File: src/rtl/if_stage.sv
// Instruction-fetch stage with a one-entry skid buffer.
//
// Fetches from instruction memory at the PC, loads the IF/ID pipeline register
// and honours load-use stalls and EX-stage redirects.
//
// Ports:
//   clk, rstn            clock; synchronous active-low reset
//   Hazard               load-use stall request: hold PC and IF/ID
//   pc_src, pc_target    taken branch/jump from EX: redirect PC and flush IF/ID
//   imem_req, imem_addr  instruction memory request and fetch address (the PC)
//   imem_rdata/ready     fetched instruction and its valid strobe
//   IF_ID_*              IF/ID register contents plus the derived pc+4 and rs fields
//   hazard_cnt           saturating count of cycles stalled by Hazard
module if_stage #(
  parameter logic [31:0] RESET_PC = 32'h0000_3000,
  parameter logic [31:0] NOP_INST = 32'h0000_0013
) (
  input  logic        clk,
  input  logic        rstn,
  input  logic        Hazard,
  input  logic        pc_src,
  input  logic [31:0] pc_target,
  output logic        imem_req,
  output logic [31:0] imem_addr,
  input  logic [31:0] imem_rdata,
  input  logic        imem_ready,
  output logic [31:0] IF_ID_pc,
  output logic [31:0] IF_ID_pc4,
  output logic [31:0] IF_ID_inst,
  output logic        IF_ID_valid,
  output logic [4:0]  IF_ID_RegisterRs1,
  output logic [4:0]  IF_ID_RegisterRs2,
  output logic [31:0] hazard_cnt
);

  typedef enum logic [1:0] {StBoot, StFetch, StBuffered} state_t;

  state_t      stateQ, stateD;
  logic [31:0] pcQ, pcD;
  logic [31:0] instQ, instD;
  logic [31:0] idPcQ, idPcD;
  logic        validQ, validD;
  logic [31:0] bufInstQ, bufInstD;
  logic [31:0] bufPcQ, bufPcD;
  logic [31:0] cntQ, cntD;

  // State register
  always_ff @(posedge clk) begin
    if (!rstn) begin
      stateQ <= StBoot;
    end else begin
      stateQ <= stateD;
    end
  end

  // Next-state logic
  always_comb begin
    stateD = stateQ;
    if (pc_src) begin
      stateD = StFetch;
    end else begin
      unique case (stateQ)
        StBoot:     stateD = StFetch;
        StFetch:    if (imem_ready && Hazard) stateD = StBuffered;
        StBuffered: if (!Hazard) stateD = StFetch;
        default:    stateD = StBoot;
      endcase
    end
  end

  // FSM outputs
  always_comb begin
    imem_req  = (stateQ == StFetch);
    imem_addr = pcQ;
  end

  // Datapath next-state
  always_comb begin
    pcD      = pcQ;
    instD    = instQ;
    idPcD    = idPcQ;
    validD   = validQ;
    bufInstD = bufInstQ;
    bufPcD   = bufPcQ;
    if (pc_src) begin
      // Flush: IF/ID pc is kept, only inst/valid turn into a bubble.
      pcD      = {pc_target[31:2], 2'b00};
      instD    = NOP_INST;
      validD   = 1'b0;
      bufInstD = NOP_INST;
      bufPcD   = '0;
    end else begin
      unique case (stateQ)
        StFetch: begin
          if (imem_ready) begin
            pcD = pcQ + 32'd4;
            if (Hazard) begin
              // IF/ID is stalled, so park the returned word in the skid entry.
              bufInstD = imem_rdata;
              bufPcD   = pcQ;
            end else begin
              instD  = imem_rdata;
              idPcD  = pcQ;
              validD = 1'b1;
            end
          end else if (!Hazard) begin
            instD  = NOP_INST;
            validD = 1'b0;
          end
        end
        StBuffered: begin
          if (!Hazard) begin
            instD  = bufInstQ;
            idPcD  = bufPcQ;
            validD = 1'b1;
          end
        end
        default: ;
      endcase
    end
  end

  always_comb begin
    cntD = cntQ;
    if (Hazard && !pc_src && stateQ != StBoot && cntQ != 32'hFFFF_FFFF) begin
      cntD = cntQ + 32'd1;
    end
  end

  always_ff @(posedge clk) begin
    if (!rstn) begin
      pcQ      <= RESET_PC;
      instQ    <= NOP_INST;
      idPcQ    <= '0;
      validQ   <= 1'b0;
      bufInstQ <= NOP_INST;
      bufPcQ   <= '0;
      cntQ     <= '0;
    end else begin
      pcQ      <= pcD;
      instQ    <= instD;
      idPcQ    <= idPcD;
      validQ   <= validD;
      bufInstQ <= bufInstD;
      bufPcQ   <= bufPcD;
      cntQ     <= cntD;
    end
  end

  assign IF_ID_pc          = idPcQ;
  assign IF_ID_pc4         = idPcQ + 32'd4;
  assign IF_ID_inst        = instQ;
  assign IF_ID_valid       = validQ;
  assign IF_ID_RegisterRs1 = instQ[19:15];
  assign IF_ID_RegisterRs2 = instQ[24:20];
  assign hazard_cnt        = cntQ;

endmodule

File: config.mk
export PLATFORM = ihp-sg13g2
export DESIGN_NAME = if_stage
export DESIGN_NICKNAME = d
export VERILOG_FILES = /design/src/rtl/if_stage.sv
export SDC_FILE = /design/constraint.sdc
export NUM_CORES = 1
export LEC_CHECK = 0
export ABC_AREA = 1
export BUFFER_PORTS_ARGS = -buffer_cell sg13g2_buf_2
export CAP_MARGIN = 20
export CORE_MARGIN = 18
export CORE_UTILIZATION = 55
export DETAILED_ROUTE_END_ITERATION = 8
export GPL_ROUTABILITY_DRIVEN = 1
export PLACE_DENSITY = 0.89
export SLEW_MARGIN = 20
export SYNTH_ARGS = -nofsm -noshare
export SYNTH_HDL_FRONTEND = slang
export SYNTH_SLANG_ARGS = --single-unit
File: constraint.sdc
create_clock -name clk -period 3.8 [get_ports clk]
set_input_delay 0.38 -clock clk [delete_from_list [all_inputs] [get_ports clk]]
set_output_delay 0.38 -clock clk [all_outputs]
set_load 0.01 [all_outputs]
## Word-level counts from Yosys, hierarchy flattened

Cells that the tools add are included.

| storage, ports and cells | value |
|---|---|
| bits of input ports | 69 |
| bits in registers | 195 |

| operators by class | value |
|---|---|
| reduce and logical (&&, ||, !) cells | 19 |
| $add $sub $neg | 3 |
| muxes and demuxes | 20 |
| bitwise operators | 2 |
| equality and inequality tests | 10 |

Operator list:

| operator | count |
|---|---|
| 32-bit 2-to-1 mux | 10 |
| 32-bit one-hot mux with 2 select lines | 2 |
| 32-bit by 3-bit adder with 32-bit output (second input constant) | 2 |
| 32-bit by 1-bit adder with 32-bit output (second input constant) | 1 |
| 32-bit != test (second input constant) | 1 |
| 2-bit AND reduction | 5 |
| 2-bit nonzero test | 4 |
| 3-bit by 2-bit != test with 1-bit output (second input constant) | 2 |
| 2-bit one-hot mux with 3 select lines | 1 |
| 3-bit AND reduction | 2 |
| 5-bit AND reduction | 1 |
| 1-bit logical AND | 4 |
| 1-bit 2-to-1 mux | 4 |
| 2-bit 2-to-1 mux | 2 |
| 2-bit by 1-bit != test with 1-bit output (second input constant) | 2 |
| 2-bit != test (second input constant) | 2 |
| 3-bit != test (second input constant) | 1 |
| 2-bit by 1-bit == test with 1-bit output (second input constant) | 1 |
| 2-bit == test (second input constant) | 1 |
| 2-bit zero test | 1 |
| 1-bit inverter | 2 |
| 1-bit one-hot mux with 2 select lines | 1 |
| 2-bit OR reduction | 1 |
| 1-bit zero test | 1 |

## Longest topological paths before layout

Gate-level depths: netlist of run 1.

| logic depth | value |
|---|---|
| depth after elaboration | 4 |
| depth in mapped cells | 27 |
| gate-level depth less buffers | 27 |

## Least setup slack after synthesis of run 1

Ideal clock, no wire load.

| timing | value |
|---|---|
| path kind | reg-to-output |
| start | register idPcQ[2] (netlist: IF_ID_pc[2]) |
| end | output IF_ID_pc4[31] |
| data arrival time | 2529 ps |
| buffers on the path | 0 |
| setup slack | 891 ps |
| stages on the path, launching flop included | 28 |
| cells stage by stage | dfrbpq_1 -> nand2_2 -> nor2b_1 -> nand2_2 -> nor2b_2 -> nand2_2 -> nor2b_1 -> nand2_2 -> nor2b_2 -> nand2_1 -> nor2b_2 -> nand2_1 -> nor2b_1 -> nand2_2 -> nor2b_2 -> nand2_2 -> nor2b_1 -> nand2_2 -> nor3_2 -> nand2_2 -> nor2b_1 -> nand2_2 -> nor2b_2 -> nand3_1 -> nor3_2 -> nand2_1 -> nand2_1 -> nand2_1 |

| on the way | value |
|---|---|
| cells in the longest elaborated chain, start to end | 1 |

RTL lines:

| item | line | RTL |
|---|---|---|
| from (decl) | 41 | `logic [31:0] idPcQ, idPcD;` |
| from (signal assigned) | 142 | `idPcQ <= idPcD;` |
| 32-bit by 3-bit adder with 32-bit output | 151 | `assign IF_ID_pc4 = idPcQ + 32'd4;` |
| to (decl) | 28 | `output logic [31:0] IF_ID_pc4,` |

Every way passes these cells.

## Final worst setup path of run 1

Same ends and word-level chain as after synthesis.

==> run summary, run 1 <==
Switching Power - 0.848 mW
Sw Ratio - 17.1%
TritonCTS clock tree - done
Dominant synthesized flop cell - dfrbpq_1
Worst rel slew slack - 84.2%
# H-tree levels - 5
GP Congestion - 0.554
GRT Overall Usage - 11.6%
Post-CTS Hold Buffers - 0
Synth area leaders - dfrbpq_1 53%, a21oi_1 10%, o21ai_1 8.9%
PD cells - 222 mW/mm2
Layout cell share with drive strength beyond 1 - 19.3%
Pre-antenna DRT Iters - 4
FF+latch count, synth - 189
WL/cell - 25.0 um
Die ar. - 0.0456 mm2
Pins over their fanout limit - 1
Worst setup path end - IF_ID_pc4[31]
Congestion Overflow GR - 0
WS Path Type - reg2out
Nets - 1688
Top-area cell type share of the netlist area - 53.4%
Failing checks - max-fanout violations
Post-synthesis sequential area ratio - 53.4%
Vias in the first global route - 9055
Most common cell in the netlist - a21oi_1
Worst reg-to-reg setup slack - 0.84 ns
HPWL Detailed - 31600 um
Reg clk slew, reported paths - 0.03 ns
Io pins - 241
Worst hold path type - in2reg
Crit-path max FO - 5
Sequential cell area - 0.00926 mm2
Util after Layout - 72.8%
Worst hold margin - 0.193 ns
RR Endpoint - imem_addr[30]
Final ANT Viol Nets - 0
Critical-path top delay cell - dfrbpq_2
Startpoint Class - flop
Synth Warn # - 1
Largest net degree at the start of global routing - 17
Commonest cells post-synth - 198 x a21oi_1, 189 x dfrbpq_1, 171 x o21ai_1, 125 x inv_1, 97 x buf_1
N_diodes - 0
Logic pwr share - 6.0%
CTS sink count - 189
Leading area contributor after synthesis - dfrbpq_1
Root buf cell - buf_8
Final period util - 94.9%
Setup crit end kind - primary output
Worst flop-to-flop path startpoint - imem_addr[3]
Slew Viols, Final - 0
Core area - 0.0308 mm2
Status - complete, but fails checks
Clock Skew - 0.00515 ns
Post-Syn Area - 0.0173 mm2
Reg2Reg Depth - 16
Critical Path Most Common Cell - nand2_2
Drt total wl - 40600 um
DRC viols - 0
Syn_area_per_cell - 15.2 um2
Filler cells - 1391
Tapcells - 0
Initial core utilization - 56.3%
Leak - 666 nW
Largest stage delay on the critical path - 0.23 ns
Worst Max-Slew Pin Slew - 0.396 ns
Max Clock Freq - 277 MHz
Area of the multi-input gates - 0.00668 mm2
DR vias/cell - 5.64
CP arrival - 3.23 ns
Clock latency on the worst-skew pair - 0.37 ns
Sequential power share - 56.3%
Worst EP required - 3.42 ns
Final Hold Fails - 0
Max Root-Sink Buffers - 3
Max-cap viol count - 0
Period minus WS final - 3.61 ns
Vias - 9143
Final setup fails - 0
Mapped Cells - 1140
Initial DRC Count - 608
Cell variety after synth - 30
Placement row count - 46
Initial antenna violation count - 0
Clock power frac - 37.6%
Peak VDD IR - 3.80 mV
Cts bufs inserted - 49
Layout area overhead - 29.2%
P_int - 4.12 mW
Input/output buffers - 232
Die X - 214 um
First-pass GRT wire length - 61600 um
Critical path origin - IF_ID_pc[2]
Chip Height - 214 um
==> stage by stage <==
stage          instances  TNS (ns)  setup WS (ns)  power (mW)  instance area (um2)
6_report            1620         0          0.194        4.97                22400
4_1_cts             1617         0         0.0180        4.97                22400
3_5_place_dp        1565         0          0.440        3.11                20800
2_1_floorplan       1333         0          0.891        2.98                18700
3_3_place_gp        1565         0          0.629        3.10                20800
5_1_grt             1620    -0.115        -0.0735        5.10                22400
==> placed cells by master (no fill, tap or decap), types with 33 or more instances in the layout <==
cell type  count
a21oi_1      198
buf_1        100
buf_2        232
buf_8         33
dfrbpq_1     187
inv_1        128
nand2_1       55
nand3_1       46
nor2_1        92
nor3_1        33
o21ai_1      171
tiehi        189
==> worst max-delay path, delay by kind of cell, from the launching register on <==
family        cells  cell delay, ns
buf+inv           2            0.20
flops             1            0.23
simple gates     27            2.40
==> state kept, by name (all words and copies together), names as in the netlist <==
signal	flops
IF_ID_inst	32
bufInstQ	32
hazard_cnt	32
IF_ID_pc	30
bufPcQ	30
imem_addr	30
stateQ	2
IF_ID_valid	1
==> power by group through the flow <==
stage	clock (mW)	sequential (mW)	combinational [mW]
floorplan	0	2.81	0.162
global placement	0	2.82	0.283
detailed placement	0	2.82	0.290
CTS	1.88	2.80	0.294
global route	1.97	2.80	0.334
finish	1.87	2.80	0.300
==> cells by family (layout without fill, tap and decap cells) <==
logic type	Yosys count	count (layout)	synth area share (%)
flip-flops	189	189	53.4
AO/OA/AOI/OAI	395	395	21.0
other	2	195	0.0837
XOR/XNOR	28	28	2.34
AND/OR/NAND/NOR	302	302	15.1
buffers and inverters	224	511	8.11
==> timing repair <==
item | 4_1_cts | 5_1_grt
setup endpoints to repair | 0 | 5
setup buffers | 0 | 3
resized for setup | 0 | 6
==> layout make-up <==
type,instances,share of cell area (%)
clock buffer,49,6.71
clock inverter,3,0.0729
inverter,126,3.07
multi-input combinational,725,29.8
sequential,189,41.3
tie,195,6.31
timing repair buffer,333,12.7
==> worst min-delay path by stage <==
stage | cells past startpoint | from | to | slack (ns)
3_3_place_gp | 2 | IF_ID_inst[14] | IF_ID_inst[14] | 0.27
2_1_floorplan | 2 | bufInstQ[26] | bufInstQ[26] | 0.27
3_5_place_dp | 2 | IF_ID_inst[2] | IF_ID_inst[2] | 0.28
4_1_cts | 3 | imem_rdata[13] | bufInstQ[13] | 0.17
5_1_grt | 3 | imem_rdata[11] | bufInstQ[11] | 0.17
6_report | 3 | imem_rdata[31] | bufInstQ[31] | 0.19
==> per-layer routing <==
metal / share of wire [%] / GRT usage (%) / wire [um] / vias to the layer above
Metal5: 0.0074 / 0 / 3 / -
Metal4: 5.3 / 1.27 / 2160 / 2
Metal1: - / - / - / 4721
Metal2: 53 / 29.3 / 21500 / 4145
Metal3: 42 / 17.3 / 16900 / 275
(Power assumes the default switching activity.)
==> inputs of run 2 (changes only) <==
Settings changed: CELL_PAD_IN_SITES_DETAIL_PLACEMENT from default to 1, CELL_PAD_IN_SITES_GLOBAL_PLACEMENT from default to 1, CORE_UTILIZATION 55 to 43.
==> run 2 against run 1 <==
Effect of this change: the run still ends with max-fanout violations unresolved; register-to-register slack worse by 0.03 ns; setup slack better by 0.17 ns; combinational power up 2%; utilization down 16 points; critical endpoint unchanged.
==> run summary, run 2 (synthesized netlist as in run 1, its figures left out) <==
Status - complete, but fails checks (unchanged)
Failing checks - max-fanout violations (unchanged)
Max Clock Freq - 291 MHz (was 277 MHz)
Reg clk slew, reported paths - 0.03 ns (about the same)
Die ar. - 0.0561 mm2 (was 0.0456 mm2)
Wl on Metal2 - 24500 um (was 21500 um)
Peak VDD IR - 3.80 mV (about the same)
Layout area overhead - 29.2% (about the same)
CP arrival - 3.06 ns (was 3.23 ns)
TritonCTS clock tree - done (unchanged)
Setup crit end kind - primary output (unchanged)
Critical-path top delay cell - dfrbpq_1 (was dfrbpq_2)
Core area - 0.0393 mm2 (was 0.0308 mm2)
Sw Ratio - 17.4% (was 17.1%)
Metal3 wire length - 18200 um (was 16900 um)
Slew Viols, Final - 0 (unchanged)
Worst EP required - 3.42 ns (about the same)
Logic pwr share - 6.1% (was 6.0%)
Pins over their fanout limit - 1 (unchanged)
Post-placement cell area - 0.0208 mm2 (about the same)
Congestion Overflow GR - 0 (unchanged)
GRT Overall Usage - 10.2% (was 11.6%)
Final period util - 90.6% (was 94.9%)
Placement row count - 52 (was 46)
Most frequent cells in the layout - 232 x buf_2, 198 x a21oi_1, 189 x tiehi (unchanged)
Metal4 WL - 1170 um (was 2160 um)
Layout cell share with drive strength beyond 1 - 19.3% (about the same)
Post-place setup slack - 0.373 ns (was 0.440 ns)
Nets - 1689 (was 1688)
Leak - 999 nW (was 666 nW)
GP Congestion - 0.546 (was 0.554)
Clock Skew - 0.00438 ns (was 0.00515 ns)
DRC viols - 0 (unchanged)
Largest net degree at the start of global routing - 17 (unchanged)
Final Hold Fails - 0 (unchanged)
HPWL Detailed - 34600 um (was 31600 um)
DR vias/cell - 5.61 (was 5.64)
Final ANT Viol Nets - 0 (unchanged)
Vias - 9098 (was 9143)
Crit path setup slack, layout - 0.359 ns (was 0.194 ns)
Clock power frac - 37.8% (was 37.6%)
Drt total wl - 43900 um (was 40600 um)
Initial antenna violation count - 0 (unchanged)
Final setup fails - 0 (unchanged)
First-pass GRT wire length - 66900 um (was 61600 um)
Worst hold path type - in2reg (unchanged)
Switching Power - 0.868 mW (was 0.848 mW)
Sequential power share - 56.1% (was 56.3%)
Input/output buffers - 232 (unchanged)
Tapcells - 0 (unchanged)
Die X - 237 um (was 214 um)
Worst Max-Slew Pin Slew - 0.425 ns (was 0.396 ns)
Chip Height - 237 um (was 214 um)
Setup TNS - 0 ns (unchanged)
Initial DRC Count - 556 (was 608)
Max Root-Sink Buffers - 3 (unchanged)
Worst rel slew slack - 83.1% (was 84.2%)
CTS sink count - 189 (unchanged)
Vias in the first global route - 9434 (was 9055)
WL/cell - 27.1 um (was 25.0 um)
Clock latency on the worst-skew pair - 0.37 ns (about the same)
Root buf cell - buf_8 (unchanged)
Pre-antenna DRT Iters - 5 (was 4)
Post-CTS Hold Buffers - 0 (unchanged)
Total power - 4.99 mW (was 4.97 mW)
Max-cap viol count - 0 (unchanged)
N_diodes - 0 (unchanged)
Cts bufs inserted - 49 (unchanged)
Period minus WS final - 3.44 ns (was 3.61 ns)
WS Path Type - reg2out (unchanged)
Filler cells - 2777 (was 1391)
Crit-path max FO - 4 (was 5)
Initial core utilization - 44.1% (was 56.3%)
Startpoint Class - flop (unchanged)
RSZ-0062 raised after global routing - false
Finished layout cell area - 0.0224 mm2 (about the same)
PD cells - 222 mW/mm2 (about the same)
Util after Layout - 57.0% (was 72.8%)
Io pins - 241 (unchanged)
Largest stage delay on the critical path - 0.22 ns (was 0.23 ns)
# H-tree levels - 5 (unchanged)
Leading cell type in the layout, fill and taps excluded - buf_2 (unchanged)
P_int - 4.12 mW (about the same)
run 2: cell count changes in the layout (fill, tap and decap cells not counted), sizes merged:
cell  change
buf       +1
run 2: cell type report:
type / instances / area, um2 / share of cell area, %
Inverter: 126 / 688 / 3.07
Clock inverter: 3 / 16.3 / 0.0728
Multi-Input combinational cell: 725 / 6690 / 29.8
Clock buffer: 49 / 1500 / 6.71
Sequential cell: 189 / 9260 / 41.3
Timing Repair Buffer: 334 / 2840 / 12.7
Tie cell: 195 / 1420 / 6.31
run 2: timing repair:
| action | CTS | global route |
|---|---|---|
| resized for setup | 0 | 7 |
| setup buffers | 2 | 3 |
| endpoints found under the setup margin | 2 | 5 |
| pin swaps | 1 | 2 |
run 2: worst paths after layout:
path / from / end / slack, ns / cells past startpoint
worst min-delay path: imem_rdata[3] / bufInstQ[3] / 0.18 / 3
worst min register to register: bufPcQ[9] / bufPcQ[9] / 0.29 / 2
worst max-delay path: IF_ID_pc[3] / IF_ID_pc4[31] / 0.36 / 28
worst max register to register: imem_addr[3] / imem_addr[30] / 0.81 / 16
run 2: metal layers:
metal / global-route usage (%) / vias to the layer above / share of wire (%)
Metal5: 0 / - / 0.050
Metal3: 15.1 / 139 / 41
Metal1: - / 4736 / -
Metal4: 0.458 / 2 / 2.7
Metal2: 26.6 / 4221 / 56
run 2: power groups by stage:
stage | logic [mW] | clock network [mW] | registers [mW]
final | 0.306 | 1.89 | 2.80
after global routing | 0.342 | 1.99 | 2.80
after CTS | 0.302 | 1.90 | 2.80
after detailed placement | 0.298 | 0 | 2.82
after global placement | 0.288 | 0 | 2.82
after floorplan | 0.162 | 0 | 2.81
run 2: critical path, delay by kind of cell, from the launching register on:
kind	cells	cell delay [ns]
simple gates	27	2.37
buf+inv	1	0.09
flops	1	0.22
run 2: per-stage QoR:
| step | std cells | hold WS [ns] |
|---|---|---|
| 2_1_floorplan | 1333 | 0.267 |
| 3_3_place_gp | 1564 | 0.274 |
| 3_5_place_dp | 1564 | 0.283 |
| 4_1_cts | 1618 | 0.168 |
| 5_1_grt | 1621 | 0.165 |
| 6_report | 1621 | 0.184 |
==> inputs of run 3 (changes only) <==
Settings changed: REMOVE_ABC_BUFFERS from default to 1, SKIP_LAST_GASP from default to 1.
==> run 3 against run 2 <==
Effect of this change: the run still ends with max-fanout violations unresolved; non-clock buffer count increased by 6; register-to-register slack got worse by 0.02 ns; total power rose by 0.11%; routed wire length rose by 1.4%; via count decreased by 0.70%; design area rose by 0.23%; largest cell class unchanged; highest routed layer is now Metal4.
==> run summary, run 3 (synthesized netlist as in run 1, its figures left out) <==
Setup crit end kind - primary output (unchanged)
Startpoint Class - flop (unchanged)
Failing checks - max-fanout violations (unchanged)
Pre-antenna DRT Iters - 4 (was 5)
Critical Path Most Common Cell - nand2_2
PD cells - 222 mW/mm2 (about the same)
Critical-path top delay cell - dfrbpq_2 (was dfrbpq_1)
Leading cell type in the layout, fill and taps excluded - buf_2 (unchanged)
Final Hold Fails - 0 (unchanged)
N_diodes - 0 (unchanged)
Final ANT Viol Nets - 0 (unchanged)
Cts bufs inserted - 49 (unchanged)
Final period util - 92.3% (was 90.6%)
Peak VDD IR - 4.75 mV (was 3.80 mV)
Total power - 4.99 mW (about the same)
Worst EP required - 3.42 ns (about the same)
Die X - 237 um (unchanged)
Worst Max-Slew Pin Slew - 0.365 ns (was 0.425 ns)
Final setup fails - 0 (unchanged)
Crit path setup slack, layout - 0.291 ns (was 0.359 ns)
Input/output buffers - 232 (unchanged)
Clock power frac - 37.9% (was 37.8%)
Switching Power - 0.873 mW (was 0.868 mW)
Period minus WS final - 3.51 ns (was 3.44 ns)
DR vias/cell - 5.55 (was 5.61)
Slew Viols, Final - 0 (unchanged)
Tapcells - 0 (unchanged)
Largest stage delay on the critical path - 0.21 ns (was 0.22 ns)
Filler cells - 2754 (was 2777)
Post-place setup slack - 0.246 ns (was 0.373 ns)
Worst rel slew slack - 85.4% (was 83.1%)
Initial core utilization - 44.1% (unchanged)
Initial antenna violation count - 0 (unchanged)
Max Root-Sink Buffers - 3 (unchanged)
Placement row count - 52 (unchanged)
GRT Overall Usage - 10.3% (was 10.2%)
Pins over their fanout limit - 1 (unchanged)
Largest net degree at the start of global routing - 17 (unchanged)
Sw Ratio - 17.5% (was 17.4%)
Initial DRC Count - 484 (was 556)
Leak - 1000 nW (was 999 nW)
Drt total wl - 44500 um (was 43900 um)
GP Congestion - 0.543 (was 0.546)
Most frequent cells in the layout - 233 x buf_2, 198 x a21oi_1, 189 x tiehi (was 232 x buf_2, 198 x a21oi_1, 189 x tiehi)
Vias in the first global route - 9532 (was 9434)
Root buf cell - buf_8 (unchanged)
Io pins - 241 (unchanged)
P_int - 4.12 mW (about the same)
TritonCTS clock tree - done (unchanged)
Layout cell share with drive strength beyond 1 - 19.4% (was 19.3%)
Post-placement cell area - 0.0209 mm2 (was 0.0208 mm2)
WL/cell - 27.3 um (was 27.1 um)
WS Path Type - reg2out (unchanged)
Non-filler cells, final - 1627 (was 1621)
CP arrival - 3.13 ns (was 3.06 ns)
First-pass GRT wire length - 67200 um (was 66900 um)
Logic pwr share - 6.1% (about the same)
HPWL Detailed - 35000 um (was 34600 um)
Max Clock Freq - 285 MHz (was 291 MHz)
DRC viols - 0 (unchanged)
Finished layout cell area - 0.0225 mm2 (was 0.0224 mm2)
# H-tree levels - 5 (unchanged)
Sequential power share - 56.0% (was 56.1%)
Max-cap viol count - 0 (unchanged)
Clock latency on the worst-skew pair - 0.38 ns (was 0.37 ns)
Worst hold path type - in2reg (unchanged)
Chip Height - 237 um (unchanged)
Worst hold margin - 0.190 ns (was 0.184 ns)
Clock Skew - 0.0108 ns (was 0.00438 ns)
Nets - 1695 (was 1689)
Placed insts - 1570 (was 1564)
Congestion Overflow GR - 0 (unchanged)
CTS sink count - 189 (unchanged)
Crit-path max FO - 5 (was 4)
Core area - 0.0393 mm2 (unchanged)
Status - complete, but fails checks (unchanged)
Die ar. - 0.0561 mm2 (unchanged)
Vias - 9034 (was 9098)
Layout area overhead - 29.5% (was 29.2%)
Reg clk slew, reported paths - 0.03 ns (about the same)
run 3: path summary, 6_finish.rpt:
| path | start | end | slack (ns) | cells after the start |
|---|---|---|---|---|
| hold reg to reg | IF_ID_inst[29] | IF_ID_inst[29] | 0.29 | 2 |
| hold / removal | imem_rdata[30] | bufInstQ[30] | 0.19 | 3 |
| setup reg to reg | imem_addr[3] | imem_addr[30] | 0.79 | 16 |
| setup / recovery | IF_ID_pc[2] | IF_ID_pc4[31] | 0.29 | 28 |
run 3: repair_timing:
| action | CTS | global route |
|---|---|---|
| setup buffers | 3 | 2 |
| endpoints found under the setup margin | 3 | 5 |
| hold buffers | 0 | 0 |
| endpoints found under the hold margin | 0 | 0 |
| cloned | 0 | 0 |
| resized for setup | 2 | 7 |
| pin swaps | 1 | 2 |
run 3: per-layer routing:
| metal | track usage [%] | vias to the layer above | wire [um] |
|---|---|---|---|
| Metal1 | - | 4737 | - |
| Metal2 | 26.4 | 4155 | 24600 |
| Metal3 | 15.8 | 142 | 18900 |
| Metal4 | 0 | 0 | 927 |
| Metal5 | 0 | - | 0 |
run 3: critical path: cells and delay by family (launching register included):
kind / cells / cell delay [ns]
buffers and inverters: 1 / 0.09
AND/OR/NAND/NOR: 27 / 2.48
flip-flops: 1 / 0.21
run 3: stage by stage:
step	util [%]	setup TNS (ns)
finish	57.1	0
global route	57.1	-0.0104
CTS	57.0	0
detailed placement	53.1	0
global placement	53.1	0
floorplan	-	-34.93
run 3: power groups by stage:
stage / Clock (mW) / Sequential, mW / Combinational (mW)
2_1_floorplan: 0 / 2.82 / 0.147
3_3_place_gp: 0 / 2.82 / 0.289
3_5_place_dp: 0 / 2.82 / 0.299
4_1_cts: 1.90 / 2.80 / 0.303
5_1_grt: 1.99 / 2.80 / 0.343
6_report: 1.89 / 2.80 / 0.307
run 3: cell type report:
| type | count | area, um2 | share of cell area (%) |
|---|---|---|---|
| repair buffers | 340 | 2890 | 12.9 |
| clock inverters | 3 | 16.3 | 0.0727 |
| clock buffers | 49 | 1500 | 6.69 |
| flip-flops and latches | 189 | 9260 | 41.2 |
| inverters | 126 | 688 | 3.06 |
| tie cells | 195 | 1420 | 6.30 |
| multi-input cells | 725 | 6690 | 29.8 |
